<file path="config.mk">
export PLATFORM = ihp-sg13g2
export DESIGN_NAME = dcache_miss_ctrl
export DESIGN_NICKNAME = d
export VERILOG_FILES = /design/src/rtl/dcache_miss_ctrl.sv
export SDC_FILE = /design/constraint.sdc
export NUM_CORES = 1
export LEC_CHECK = 0
export BUFFER_PORTS_ARGS = -buffer_cell sg13g2_buf_2
export CAP_MARGIN = 20
export CORE_UTILIZATION = 45
export DETAILED_ROUTE_END_ITERATION = 10
export PLACE_DENSITY_LB_ADDON = 0.08
export SLEW_MARGIN = 20
export SYNTH_ARGS = -nofsm -noshare
export SYNTH_HDL_FRONTEND = slang
export SYNTH_SLANG_ARGS = --single-unit
</file>
<file path="constraint.sdc">
create_clock -name clk_i -period 1.3 [get_ports clk_i]
set_clock_uncertainty 0.05 [all_clocks]
set_input_delay 0.195 -clock clk_i [delete_from_list [all_inputs] [get_ports clk_i]]
set_output_delay 0.195 -clock clk_i [all_outputs]
set_load 0.01 [all_outputs]
</file>
<file path="src/rtl/dcache_miss_ctrl.sv">
// Data-cache miss controller: stalls the core, writes back a dirty victim, fetches and fills the
// line, then replays once. Define DCACHE_MISS_PERF_EN to add miss/write-back performance counters.
module dcache_miss_ctrl #(
  parameter int unsigned ADDR_W = 20,
  parameter int unsigned OFF_W  = 4,
  parameter int unsigned WAY_W  = 2,
  parameter int unsigned LINE_W = 128
) (
  input  logic                    clk_i,
  input  logic                    rsn_i,
  input  logic                    kill_i,
  input  logic [ADDR_W-1:0]       c_addr_i,
  input  logic                    c_hit_i,
  input  logic                    c_miss_i,
  input  logic [WAY_W-1:0]        c_lru_way_i,
  input  logic                    victim_dirty_i,
  input  logic [ADDR_W-OFF_W-1:0] victim_line_addr_i,
  input  logic [LINE_W-1:0]       victim_data_i,
  output logic                    stall_core_o,
  output logic                    mem_req_o,
  output logic                    mem_we_o,
  output logic [ADDR_W-OFF_W-1:0] mem_addr_o,
  output logic [LINE_W-1:0]       mem_wdata_o,
  input  logic                    mem_ack_i,
  input  logic [LINE_W-1:0]       mem_rdata_i,
`ifdef DCACHE_MISS_PERF_EN
  output logic [31:0]             perf_miss_cnt_o,
  output logic [31:0]             perf_wb_cnt_o,
`endif
  output logic                    fill_we_o,
  output logic [WAY_W-1:0]        fill_way_o,
  output logic [ADDR_W-OFF_W-1:0] fill_line_addr_o,
  output logic [LINE_W-1:0]       fill_data_o
);

  typedef enum logic [2:0] {StIdle, StWb, StFill, StWrite, StReplay} state_e;

  state_e                    state_q;
  logic                      stall_q;
  logic                      mem_req_q;
  logic                      mem_we_q;
  logic [ADDR_W-OFF_W-1:0]   mem_addr_q;
  logic [LINE_W-1:0]         mem_wdata_q;
  logic                      fill_we_q;
  logic [WAY_W-1:0]          way_q;
  logic [ADDR_W-OFF_W-1:0]   miss_line_q;
  logic [LINE_W-1:0]         fill_buf_q;

  logic miss_start;
  logic wb_done;
  logic unused_bits;

  assign miss_start  = (state_q == StIdle) && c_miss_i && !kill_i;
  assign wb_done     = (state_q == StWb) && mem_ack_i;
  // A hit flagged together with a miss is treated as a miss, so c_hit_i plays no role.
  assign unused_bits = ^{c_hit_i, c_addr_i[OFF_W-1:0]};

  // In IDLE the stall must reach the stage latch in the same cycle the miss appears.
  assign stall_core_o     = (state_q == StIdle) ? (c_miss_i & ~kill_i) : stall_q;
  assign mem_req_o        = mem_req_q;
  assign mem_we_o         = mem_we_q;
  assign mem_addr_o       = mem_addr_q;
  assign mem_wdata_o      = mem_wdata_q;
  assign fill_we_o        = fill_we_q;
  assign fill_way_o       = way_q;
  assign fill_line_addr_o = miss_line_q;
  assign fill_data_o      = fill_buf_q;

  // Victim address/data are latched directly into the memory request registers.
  always_ff @(posedge clk_i) begin
    if (!rsn_i) begin
      state_q     <= StIdle;
      stall_q     <= 1'b0;
      mem_req_q   <= 1'b0;
      mem_we_q    <= 1'b0;
      mem_addr_q  <= '0;
      mem_wdata_q <= '0;
      fill_we_q   <= 1'b0;
      way_q       <= '0;
      miss_line_q <= '0;
      fill_buf_q  <= '0;
    end else begin
      fill_we_q <= 1'b0;
      unique case (state_q)
        StIdle: begin
          if (miss_start) begin
            miss_line_q <= c_addr_i[ADDR_W-1:OFF_W];
            way_q       <= c_lru_way_i;
            stall_q     <= 1'b1;
            mem_req_q   <= 1'b1;
            if (victim_dirty_i) begin
              state_q     <= StWb;
              mem_we_q    <= 1'b1;
              mem_addr_q  <= victim_line_addr_i;
              mem_wdata_q <= victim_data_i;
            end else begin
              state_q     <= StFill;
              mem_we_q    <= 1'b0;
              mem_addr_q  <= c_addr_i[ADDR_W-1:OFF_W];
              mem_wdata_q <= '0;
            end
          end
        end
        StWb: begin
          if (mem_ack_i) begin
            state_q     <= StFill;
            mem_we_q    <= 1'b0;
            mem_addr_q  <= miss_line_q;
            mem_wdata_q <= '0;
          end
        end
        StFill: begin
          if (mem_ack_i) begin
            state_q    <= StWrite;
            fill_buf_q <= mem_rdata_i;
            mem_req_q  <= 1'b0;
            mem_addr_q <= '0;
            fill_we_q  <= 1'b1;
          end
        end
        StWrite: begin
          state_q <= StReplay;
          stall_q <= 1'b0;
        end
        StReplay: begin
          state_q <= StIdle;
        end
        default: begin
          state_q <= StIdle;
        end
      endcase
    end
  end

`ifdef DCACHE_MISS_PERF_EN
  logic [31:0] miss_cnt_q;
  logic [31:0] wb_cnt_q;

  always_ff @(posedge clk_i) begin
    if (!rsn_i) begin
      miss_cnt_q <= '0;
      wb_cnt_q   <= '0;
    end else begin
      if (miss_start) miss_cnt_q <= miss_cnt_q + 32'd1;
      if (wb_done)    wb_cnt_q   <= wb_cnt_q + 32'd1;
    end
  end

  assign perf_miss_cnt_o = miss_cnt_q;
  assign perf_wb_cnt_o   = wb_cnt_q;
`else
  logic unused_wb_done;
  assign unused_wb_done = wb_done;
`endif

endmodule

</file>
Word-level counts from Yosys, hierarchy flattened
Index checks and enable logic that the tools add are counted.
{"block": "totals", "reg_bits": 297, "latchBits": 0, "ramBits": 0, "romBits": 0, "in_bits": 301, "output_inout_bits": 294, "word_cells": 57, "n_memories": 0}
{"block": "classes", "add_sub_neg": 0, "mul": 0, "n_div": 0, "n_lt_le_gt_ge": 0, "eq_ne": 6, "shifts": 0, "muxes": 23, "n_bitwise": 2, "n_reduce_logical": 16}
{"operator": "$mux 128", "n": 3}
{"operator": "$pmux 128 s2", "n": 1}
{"operator": "$mux 16", "n": 4}
{"operator": "$pmux 16 s3", "n": 1}
{"operator": "$pmux 3 s4", "n": 1}
{"operator": "$mux 3", "n": 3}
{"operator": "$reduce_and 3->1", "n": 3}
{"operator": "$reduce_and 2->1", "n": 4}
{"operator": "$eq 3x2->1 const B", "n": 2}
{"operator": "$mux 1", "n": 6}
{"operator": "$ne 2x2->1 const B", "n": 3}
{"operator": "$pmux 1 s2", "n": 3}
{"operator": "$reduce_bool 2->1", "n": 3}
{"operator": "$reduce_and 4->1", "n": 1}
{"operator": "$eq 3x1->1 const B", "n": 1}
{"operator": "$logic_not 3->1", "n": 1}
{"operator": "$reduce_bool 3->1", "n": 1}
{"operator": "$logic_and 1x1->1", "n": 2}
{"operator": "$mux 2", "n": 1}
{"operator": "$and 1x1->1", "n": 1}
{"operator": "$logic_not 1->1", "n": 1}
{"operator": "$not 1->1", "n": 1}

Depth between registers and ports, before layout
Gate-level depths: netlist of run 1.
{"block": "logic_depth", "ltp_word": 5, "depth_mapped": 9, "ltp_nobuf": 4}

Least setup slack after synthesis of run 1
OpenSTA, ideal clock, no wires.
{"block": "synth_path", "path_type": "register to register", "from": "reg state_q[1]", "to": "reg mem_wdata_q[100], in the netlist mem_wdata_o[100]", "setup_time_ns": 0.124, "arrival_time_ns": 0.943, "setup_slack_ns": 0.183, "stages_incl_launch_ff": 10, "path_buffers": 5, "path_cell_list": "dfrbpq_1 -> buf_16 -> nor2_2 -> buf_8 -> and4_1 -> buf_8 -> buf_16 -> buf_16 -> nand2_2 -> a21oi_2"}
{"block": "synth_between", "elab_chain_len": 5}
{"element": "from (decl)", "line_no": "38", "rtl": "state_e state_q;"}
{"element": "from (signal assigned)", "line_no": "72", "rtl": "state_q <= StIdle;"}
{"element": "from (signal assigned)", "line_no": "92", "rtl": "state_q <= StWb;"}
{"element": "from (signal assigned)", "line_no": "97", "rtl": "state_q <= StFill;"}
{"element": "$logic_not 3->1", "line_no": "53, 84"}
{"element": "$logic_and 1x1->1 (2 in a row)", "line_no": "53", "rtl": "assign miss_start = (state_q == StIdle) && c_miss_i && !kill_i;"}
{"element": "$ne 2x2->1 (no source line)"}
{"element": "$reduce_and 3->1 (no source line)"}
{"element": "to (signal assigned)", "line_no": "95", "rtl": "mem_wdata_q <= victim_data_i;"}
{"element": "to (decl)", "line_no": "43", "rtl": "logic [LINE_W-1:0] mem_wdata_q;"}
Parallel ways exist; a longest one is shown, timed or not.
A chain may end at the register's enable or synchronous reset.

Final worst setup path of run 1
{"block": "layout_path", "from": "reg state_q[2]", "to": "out stall_core_o"}
{"block": "layout_between", "elab_chain_len": 2}
{"element": "$logic_not 3->1", "line_no": "59", "rtl": "assign stall_core_o = (state_q == StIdle) ? (c_miss_i & ~kill_i) : stall_q;"}
{"element": "$mux 1", "line_no": "59"}
{"element": "to (decl)", "line_no": "19", "rtl": "output logic stall_core_o,"}
No other way between the ends.

==> results of run 1 <==
routing by layer:
metal   up-vias  track usage, %  wire length (um)
Metal1     7204               -                 -
Metal4        0           0.611              2800
Metal2     6548            30.9             39600
Metal5        -               0                 0
Metal3      335            18.9             31800
worst paths after layout:
kind	start	endpoint	slack, ns	cells after the start
max reg2reg	state_q[1]$_SDFFE_PN0P_	mem_addr_o[4]$_SDFFE_PN0P_	0.02	6
max	state_q[2]$_SDFFE_PN0P_	stall_core_o	-0.004	5
min reg2reg	fill_data_o[30]$_SDFFE_PN0P_	fill_data_o[30]$_SDFFE_PN0P_	0.25	2
min	victim_data_i[3]	mem_wdata_o[3]$_SDFFE_PN0P_	0.02	3
through the flow:
step | hold WS [ns] | TNS, ns | cell area (sq um) | util (%) | setup slack [ns]
2_1_floorplan | 0.232 | 0 | 27900 | - | 0.183
3_3_place_gp | 0.238 | -0.0349 | 33500 | 59.8 | -0.0121
3_5_place_dp | 0.245 | -0.0283 | 33500 | 59.8 | -0.0263
4_1_cts | 0.0000425 | 0 | 39100 | 69.8 | 0.00875
5_1_grt | 0.000304 | -0.128 | 39400 | 70.2 | -0.0722
6_report | 0.0186 | -0.00427 | 39400 | 70.2 | -0.00427
registers in the layout, indices dropped and copies added, names as in the netlist:
name and cells:
mem_we_o 1, fill_data_o 128, fill_line_addr_o 16, stall_q 1, mem_wdata_o 128, mem_addr_o 16
fill_way_o 2, mem_req_o 1, state_q 3, fill_we_o 1
worst min-delay path, cell delays in order:
cell and delay (ns):
sg13g2_buf_2 0.06, sg13g2_nand2_2 0.03, sg13g2_a21oi_1 0.05
layout by cell type (no fill, tap or decap), drive strengths merged, types with 2 or more instances in the layout:
master       netlist  final
o21ai            131    131
a21oi            277    277
nor2               7      7
dlygate4sd3        0    220
nor4              16     16
inv                5      6
or2                2      2
buf              133    878
nand2b           164    164
nand3              4      4
tiehi              1    297
and3              17     17
nor3              34     34
and4               2      2
a22oi             18     18
nand2            290    290
dfrbpq           297    297
repair_timing:
action	CTS	global route
endpoints found under the hold margin	214	6
hold buffers	214	6
setup buffers	4	6
pin swaps	2	3
endpoints found under the setup margin	1	43
resized for setup	6	23
cells by family (layout without fill, tap and decap cells):
| group | count (synthesis) | after routing | share of synthesized area [%] |
|---|---|---|---|
| muxes | 1 | 1 | 0.0704 |
| AOI/OAI and AO/OA | 426 | 426 | 15.2 |
| and+or+nand+nor | 540 | 540 | 19.3 |
| xor gates and xnor gates | 1 | 1 | 0.0563 |
| DFF | 297 | 297 | 56.4 |
| buffers and inverters | 138 | 1104 | 8.93 |
| other | 1 | 297 | 0.0281 |
power by group:
part | switching [mW] | internal [mW]
Sequential | 0.357 | 13.7
Combinational | 2.86 | 2.86
Clock | 2.72 | 5.08
Total | 5.94 | 21.7
cell type report:
class                   count  area share (%)
multi-input cells         968            22.8
inverters                   5          0.0738
clock inverters             1          0.0138
flip-flops and latches    297            37.0
repair buffers           1048            29.4
tie cells                 297            5.48
clock buffers              50            5.27
==> out/metrics.yaml, run 1 <==
outcome: "complete, but fails checks"
violations: "negative setup slack"
fp.dieArea_sq_mm: 0.0753
critical_path.endpoint_type: "output port"
number_of_synthesized_register_bits: 297
floorplan.tapcells: 0
cp.required_ns: 1.05
gp_congestion: 0.614
leakage_nw: 1370
numPortBuffers: 589
cp_slowest_cell: "sg13g2_dfrbpq_2"
layout.filler_cells: 2568
post_drt_via_cell_ratio: 5.28
io-pin-count: 595
drc: 0
power_after_layout_mw: 27.6
cts_inserted_buffers: 47
max-clock-path-buffers: 3
pin_count_of_the_biggest_net_entering_global_routing: 9
critical_path_class: "flip-flop to output port"
drv_fanout: 0
cp.arrival_ns: 1.06
number_of_antenna_violations_at_the_first_check_in_global_routing: 0
synth.cells.most_frequent: "297 x sg13g2_dfrbpq_1, 275 x sg13g2_a21oi_1, 181 x sg13g2_nand2_1, 164 x sg13g2_nand2b_1, 131 x sg13g2_o21ai_1"
worst_path_largest_cell_delay_ns: 0.18
fin_nets: 2965
most_area_consuming_cells_after_synthesis: "sg13g2_dfrbpq_1 56%, sg13g2_a21oi_1 9.7%, sg13g2_nand2b_1 5.8%"
post-synth-top-count-cell: "sg13g2_dfrbpq_1"
core_area_sq_mm: 0.0560
postLayoutSetupSlackWorst_ns: -0.00427
ys_warn_count: 1
drt_pre_antenna_iters: 5
critPathLaunchType: "flip-flop"
postSynthAreaPerCell_sq_um: 18.4
critical_path_buf_inv_count: 2
slew_headroom_pct: 90.5
power_density_of_the_placed_cells_mw_per_mm2: 701
htree_num_levels: 3
via_count: 14087
multi_input_area_sq_mm: 0.00896
netlist.top_cell.by_area: "sg13g2_dfrbpq_1"
post-place-cells: 2385
dieHeight_um: 274
fin_crit_sh_pct: 100
ys_seq_area_share_pct: 56.4
drt-total-wl_um: 74200
critical_path.max_fanout: 3
hold_viol: 0
routed_wire_length_per_instance_um: 27.8
ys_dominant_reg_cell: "sg13g2_dfrbpq_1"
netlist.area_leader.share_pct: 56.4
crit_path_cell_trace: "or2_1 > nor3_2 > buf_8 > nand2b_2 > buf_2"
place.detailed.hpwl_um: 57800
global_route.usage.total_pct: 12.3
globalRouteOverflowTotal: 0
drt-initial-drc-count: 650
number_of_distinct_library_cells_after_synthesis: 32
critical_path.top_delay_family: "simple AND/OR/NAND/NOR gates"
die_width_um: 274
pins_over_their_slew_limit: 0
floorplan.initialDensity_pct: 46.0
clk_root_buffer_cell: "sg13g2_buf_8"
cts_sinks: 297
insertion_delay_ns: 0.30
postSynthCellCount: 1404
number_of_global_route_vias_before_repair: 14424
area.sequential_sq_mm: 0.0146
cell_row_count: 62
final-setup-viol-count: 1
unrepaired_setup_endpoints_after_global_routing: "true"
final_antenna_net_count: 0
fin_cells: 2666
worst-slew-pin-transition_ns: 0.239
maxCapViolCount: 0
post_route_cells_drive_above_1_share_pct: 32.9
final.min_clock_period_ns: 1.30
cts_tree: "done"
maxClockFrequency_mhz: 767
hp-class: "input port to flip-flop"
path_clk_slew_ns: 0.03
insertedDiodeCount: 0
power.ir.vdd_worst_uv: 72200
syn-cell-area_sq_mm: 0.0258
grt_pass1_wl_um: 108000
layout-area-overhead-vs-synth_pct: 52.6
Power figures use the tool's default switching activity.
==> run 2: changes to the inputs <==
==> constraint.sdc (replaced) <==
create_clock -name clk_i -period 1.3 [get_ports clk_i]
set_clock_uncertainty 0.05 [all_clocks]
set_input_delay 0.13 -clock clk_i [delete_from_list [all_inputs] [get_ports clk_i]]
set_output_delay 0.13 -clock clk_i [all_outputs]
set_load 0.01 [all_outputs]
==> out/metrics.yaml, run 2 (synthesis gave the netlist of run 1 again) <==
outcome: "finished clean"
pin_count_of_the_biggest_net_entering_global_routing: 9  # unchanged
hold_viol: 0  # unchanged
layout.filler_cells: 2448  # -4.7%
fin_crit_sh_pct: 97.4  # -3.0 points
drt_pre_antenna_iters: 4  # -1
maxClockFrequency_mhz: 790  # +3.0%
hold_slack_ns: 0.0486  # +0.0301 ns
drv_fanout: 0  # unchanged
final.min_clock_period_ns: 1.27  # -0.0384 ns
critical_path.max_fanout: 8  # +5
power_density_of_the_placed_cells_mw_per_mm2: 690  # -1.6%
unrepaired_setup_endpoints_after_global_routing: "true"
fp.dieArea_sq_mm: 0.0753  # unchanged
post_drt_via_cell_ratio: 5.29  # +0.20%
cts_sinks: 297  # unchanged
area.sequential_sq_mm: 0.0146  # unchanged
detailed_place.area_sq_mm: 0.0332  # -0.83%
final_antenna_net_count: 0  # unchanged
post_route_cells_drive_above_1_share_pct: 31.9  # -1.1 points
worst-slew-pin-transition_ns: 0.200  # -0.0392 ns
place.detailed.hpwl_um: 56900  # -1.4%
pins_over_their_slew_limit: 0  # unchanged
critical_path.endpoint_type: "flip-flop"
drt-total-wl_um: 76500  # +3.1%
metal2Wirelength_um: 41000  # +3.6%
stdcell_area_sq_mm: 0.0400  # +1.8%
die_width_um: 274  # unchanged
grt_pass1_wl_um: 111000  # +3.5%
fin_cells: 2722  # +2.1%
hp-class: "input port to flip-flop"
via_count: 14411  # +2.3%
cts_tree: "done"
slew_headroom_pct: 92.0  # +1.6 points
dieHeight_um: 274  # unchanged
crit_path_end: "fill_data_o[13]$_SDFFE_PN0P_"
floorplan.initialDensity_pct: 46.0  # unchanged
fin_nets: 3021  # +1.9%
layout-area-overhead-vs-synth_pct: 55.3
drc: 0  # unchanged
number_of_global_route_vias_before_repair: 14692  # +1.9%
max-clock-path-buffers: 3  # unchanged
route.metal3.wl_um: 32100  # +0.81%
floorplan.tapcells: 0  # unchanged
critical_path_class: "flip-flop to flip-flop"
core_area_sq_mm: 0.0560  # unchanged
drt-initial-drc-count: 893  # +37%
detailroute.wirelength.metal4_um: 3400  # +21%
insertedDiodeCount: 0  # unchanged
htree_num_levels: 3  # unchanged
setup.reg_to_reg.worst_slack_ns: 0.03  # about the same
final-setup-viol-count: 0  # -1
insertion_delay_ns: 0.30  # about the same
critPathLaunchType: "flip-flop"
postLayoutSetupSlackWorst_ns: 0.0341  # +0.0384 ns
cp.arrival_ns: 1.38  # +0.32 ns
numPortBuffers: 589  # unchanged
final_cell_mix: "639 x sg13g2_buf_2, 297 x sg13g2_tiehi, 294 x sg13g2_dfrbpq_1, 275 x sg13g2_dlygate4sd3_1, 274 x sg13g2_a21oi_1"
post-place-ws_ns: -0.139  # -0.113 ns
timing.reg2reg.worst_path_depth: 8  # +2
cp.required_ns: 1.41  # +0.36 ns
power.ir.vdd_worst_uv: 13900  # -81%
clk_root_buffer_cell: "sg13g2_buf_8"
path_clk_slew_ns: 0.02  # about the same
globalRouteOverflowTotal: 0  # unchanged
final_common_cell: "sg13g2_buf_2"
global_route.usage.total_pct: 12.8  # +0.48 points
routed_wire_length_per_instance_um: 28.1  # +1.0%
multi_input_area_sq_mm: 0.00895  # about the same
cell_row_count: 62  # unchanged
post-place-cells: 2382  # -0.13%
leakage_nw: 1350  # -1.4%
timing.hold.worst.start: "mem_ack_i"
io-pin-count: 595  # unchanged
gp_congestion: 0.610  # -0.65%
worstSetupStartpoint: "state_q[2]$_SDFFE_PN0P_"
number_of_antenna_violations_at_the_first_check_in_global_routing: 0  # unchanged
cts_inserted_buffers: 47  # unchanged
r2r_start: "state_q[2]$_SDFFE_PN0P_"
reg2reg_to: "fill_data_o[13]$_SDFFE_PN0P_"
maxCapViolCount: 0  # unchanged
run 2: power by group:
group          internal, mW  switching, mW
Sequential             13.7          0.367
Combinational          2.85           2.89
Clock                  5.08           2.74
Total                  21.7           6.00
run 2: critical path: stages, from the launching register on:
cell and delay, ns:
sg13g2_dfrbpq_2 0.19, sg13g2_inv_2 0.05, sg13g2_and4_1 0.20, sg13g2_buf_8 0.11, sg13g2_buf_1 0.07, sg13g2_buf_2 0.14
sg13g2_buf_8 0.11, sg13g2_nand2_1 0.09, sg13g2_a21oi_1 0.12
run 2: worst min-delay path by stage:
stage / endpoint / slack, ns / depth (start not counted)
after detailed placement: fill_data_o[30]$_SDFFE_PN0P_ / 0.24 / 2
after floorplan: fill_we_o$_SDFF_PN0_ / 0.17 / 1
after global placement: fill_data_o[46]$_SDFFE_PN0P_ / 0.24 / 2
after global routing: state_q[0]$_SDFFE_PN0P_ / 0.05 / 4
final: state_q[0]$_SDFFE_PN0P_ / 0.05 / 4
after CTS: state_q[0]$_SDFFE_PN0P_ / 0.03 / 4
run 2: final cells by class:
cell class,count,share of cell area (%)
flip-flops and latches,297,36.3
repair buffers,1104,30.6
multi-input cells,968,22.4
tie cells,297,5.38
clock buffers,50,5.17
inverters,5,0.0861
clock inverters,1,0.0136
run 2: routing by layer:
layer   GRT usage (%)  share of wire, %  up-vias
Metal2           32.6                54     6710
Metal4          0.900               4.4        2
Metal5              0             0.047        -
Metal1              -                 -     7308
Metal3           19.1                42      391
run 2: stage by stage:
step	TNS (ns)	util [%]	power (mW)
floorplan	0	-	17.5
global placement	0	59.3	19.0
detailed placement	-2.65	59.3	19.1
CTS	0	71.1	27.5
global route	-0.0390	71.5	28.6
finish	0	71.5	27.6
run 2: repair_timing:
action                                 CTS  global route
pin swaps                                4             6
endpoints found under the hold margin  275             0
hold buffers                           275             0
setup buffers                            6             9
resized for setup                        7            27
setup endpoints to repair               32            50
==> run 3: changes to the inputs <==
clock period = 1.2 ns   (was 1.3 ns; I/O delays follow)
==> out/metrics.yaml, run 3 (synthesis gave the netlist of run 1 again) <==
outcome: "complete, but fails checks"
violations: "negative setup slack"
pin_count_of_the_biggest_net_entering_global_routing: 9  # unchanged
unrepaired_setup_endpoints_after_global_routing: "true"
post_route_cells_drive_above_1_share_pct: 40.7  # +8.8 points
insertion_delay_ns: 0.31  # about the same
maxClockFrequency_mhz: 779
hp-class: "input port to flip-flop"
routed_wire_length_per_instance_um: 30.0  # +6.5%
insertedDiodeCount: 0  # unchanged
floorplan.tapcells: 0  # unchanged
hold_slack_ns: 0.0405  # -0.00815 ns
critical_path.max_fanout: 3  # -5
number_of_global_route_vias_before_repair: 14984  # +2.0%
route.metal3.wl_um: 33100  # +3.2%
clk_root_buffer_cell: "sg13g2_buf_8"
number_of_antenna_violations_at_the_first_check_in_global_routing: 0  # unchanged
power.ir.vdd_worst_uv: 30000  # +120%
core_area_sq_mm: 0.0560  # unchanged
leakage_nw: 1270  # -6.2%
cts_sinks: 297  # unchanged
power_density_of_the_placed_cells_mw_per_mm2: 736  # +6.6%
postLayoutSetupSlackWorst_ns: -0.0835  # -0.118 ns
layout-area-overhead-vs-synth_pct: 66.2
gp_congestion: 0.612  # +0.41%
drt-total-wl_um: 82400  # +7.7%
path_clk_slew_ns: 0.03  # about the same
critPathLaunchType: "flip-flop"
cp.required_ns: 1.03  # -0.38 ns
hold_viol: 0  # unchanged
global_route.usage.total_pct: 13.1  # +0.32 points
globalRouteOverflowTotal: 0  # unchanged
max-clock-path-buffers: 3  # unchanged
fin_crit_sh_pct: 107
final.min_clock_period_ns: 1.28
drc: 0  # unchanged
pins_over_their_slew_limit: 0  # unchanged
cts_tree: "done"
final-setup-viol-count: 81  # +81
utilization_pct: 76.5  # +5.0 points
io-pin-count: 595  # unchanged
fin_nets: 3051  # +0.99%
fp.dieArea_sq_mm: 0.0753  # unchanged
post-place-ws_ns: -0.0897  # +0.0498 ns
drt-initial-drc-count: 953  # +6.7%
cp.arrival_ns: 1.11  # -0.27 ns
place.detailed.hpwl_um: 58400  # +2.6%
metal2Wirelength_um: 44600  # +8.8%
critical_path.endpoint_type: "output port"
drv_fanout: 0  # unchanged
cell_row_count: 62  # unchanged
numPortBuffers: 589  # unchanged
dieHeight_um: 274  # unchanged
htree_num_levels: 3  # unchanged
final_antenna_net_count: 0  # unchanged
drt_pre_antenna_iters: 4  # unchanged
final_cell_mix: "643 x sg13g2_buf_2, 297 x sg13g2_tiehi, 294 x sg13g2_dfrbpq_1, 275 x sg13g2_dlygate4sd3_1"
grt_pass1_wl_um: 114000  # +2.7%
via_count: 14868  # +3.2%
post_drt_via_cell_ratio: 5.40  # +2.0%
critical_path_class: "flip-flop to output port"
slew_headroom_pct: 89.8  # -2.3 points
maxCapViolCount: 0  # unchanged
worst-slew-pin-transition_ns: 0.257  # +0.0573 ns
floorplan.initialDensity_pct: 46.0  # unchanged
die_width_um: 274  # unchanged
detailroute.wirelength.metal4_um: 4650  # +37%
cts_inserted_buffers: 47  # unchanged
final_common_cell: "sg13g2_buf_2"
==> run 3: final timing paths <==
check / startpoint / endpoint / slack, ns / cells past startpoint
setup / recovery: state_q[2]$_SDFFE_PN0P_ / stall_core_o / -0.08 / 6
hold / removal: mem_ack_i / state_q[0]$_SDFFE_PN0P_ / 0.04 / 4
setup reg to reg: state_q[1]$_SDFFE_PN0P_ / mem_addr_o[14]$_SDFFE_PN0P_ / -0.07 / 8
hold reg to reg: fill_way_o[0]$_SDFFE_PN0P_ / fill_way_o[0]$_SDFFE_PN0P_ / 0.25 / 2
==> run 3: power by group <==
part | total, mW | switching [mW] | internal [mW]
logic | 7.74 | 3.57 | 4.17
clock network | 8.49 | 2.99 | 5.50
registers | 15.3 | 0.410 | 14.9
total | 31.5 | 6.97 | 24.5
==> run 3: per-stage QoR <==
stage / instances / setup TNS, ns / power [mW] / instance area [sq um]
floorplan: 1700 / 0 / 18.9 / 27900
global placement: 2392 / -2.20 / 21.0 / 33800
detailed placement: 2392 / -3.15 / 21.1 / 33800
CTS: 2732 / -0.0997 / 30.3 / 40600
global route: 2752 / -9.95 / 32.5 / 42800
finish: 2752 / -1.82 / 31.5 / 42800
==> run 3: what timing repair did <==
item	4_1_cts	5_1_grt
pin swaps	5	51
endpoints found under the hold margin	275	0
setup buffers	17	22
gates resized for setup	33	299
hold buffers	275	0
setup endpoints to repair	85	238
==> run 3: final cells by class <==
type,count,area (sq um)
Sequential cell,297,14600
Timing Repair Buffer,1134,14200
Fill cell,2209,13200
Multi-Input combinational cell,968,9850
Tie cell,297,2160
Clock buffer,50,2070
Inverter,5,29.0
Clock inverter,1,5.44
==> run 3: critical path, cell delays in order, from the launching register on <==
cell and delay [ns]:
sg13g2_dfrbpq_2 0.19, sg13g2_or2_1 0.14, sg13g2_nor3_2 0.13, sg13g2_buf_8 0.11, sg13g2_buf_8 0.06, sg13g2_nand2b_1 0.08, sg13g2_buf_2 0.10
==> run 3: routing by layer <==
metal	GRT usage [%]	share of wire, %	vias up
Metal1	-	-	7381
Metal2	34.0	54	6982
Metal3	19.2	40	497
Metal4	0.753	5.6	8
Metal5	0	0.082	-
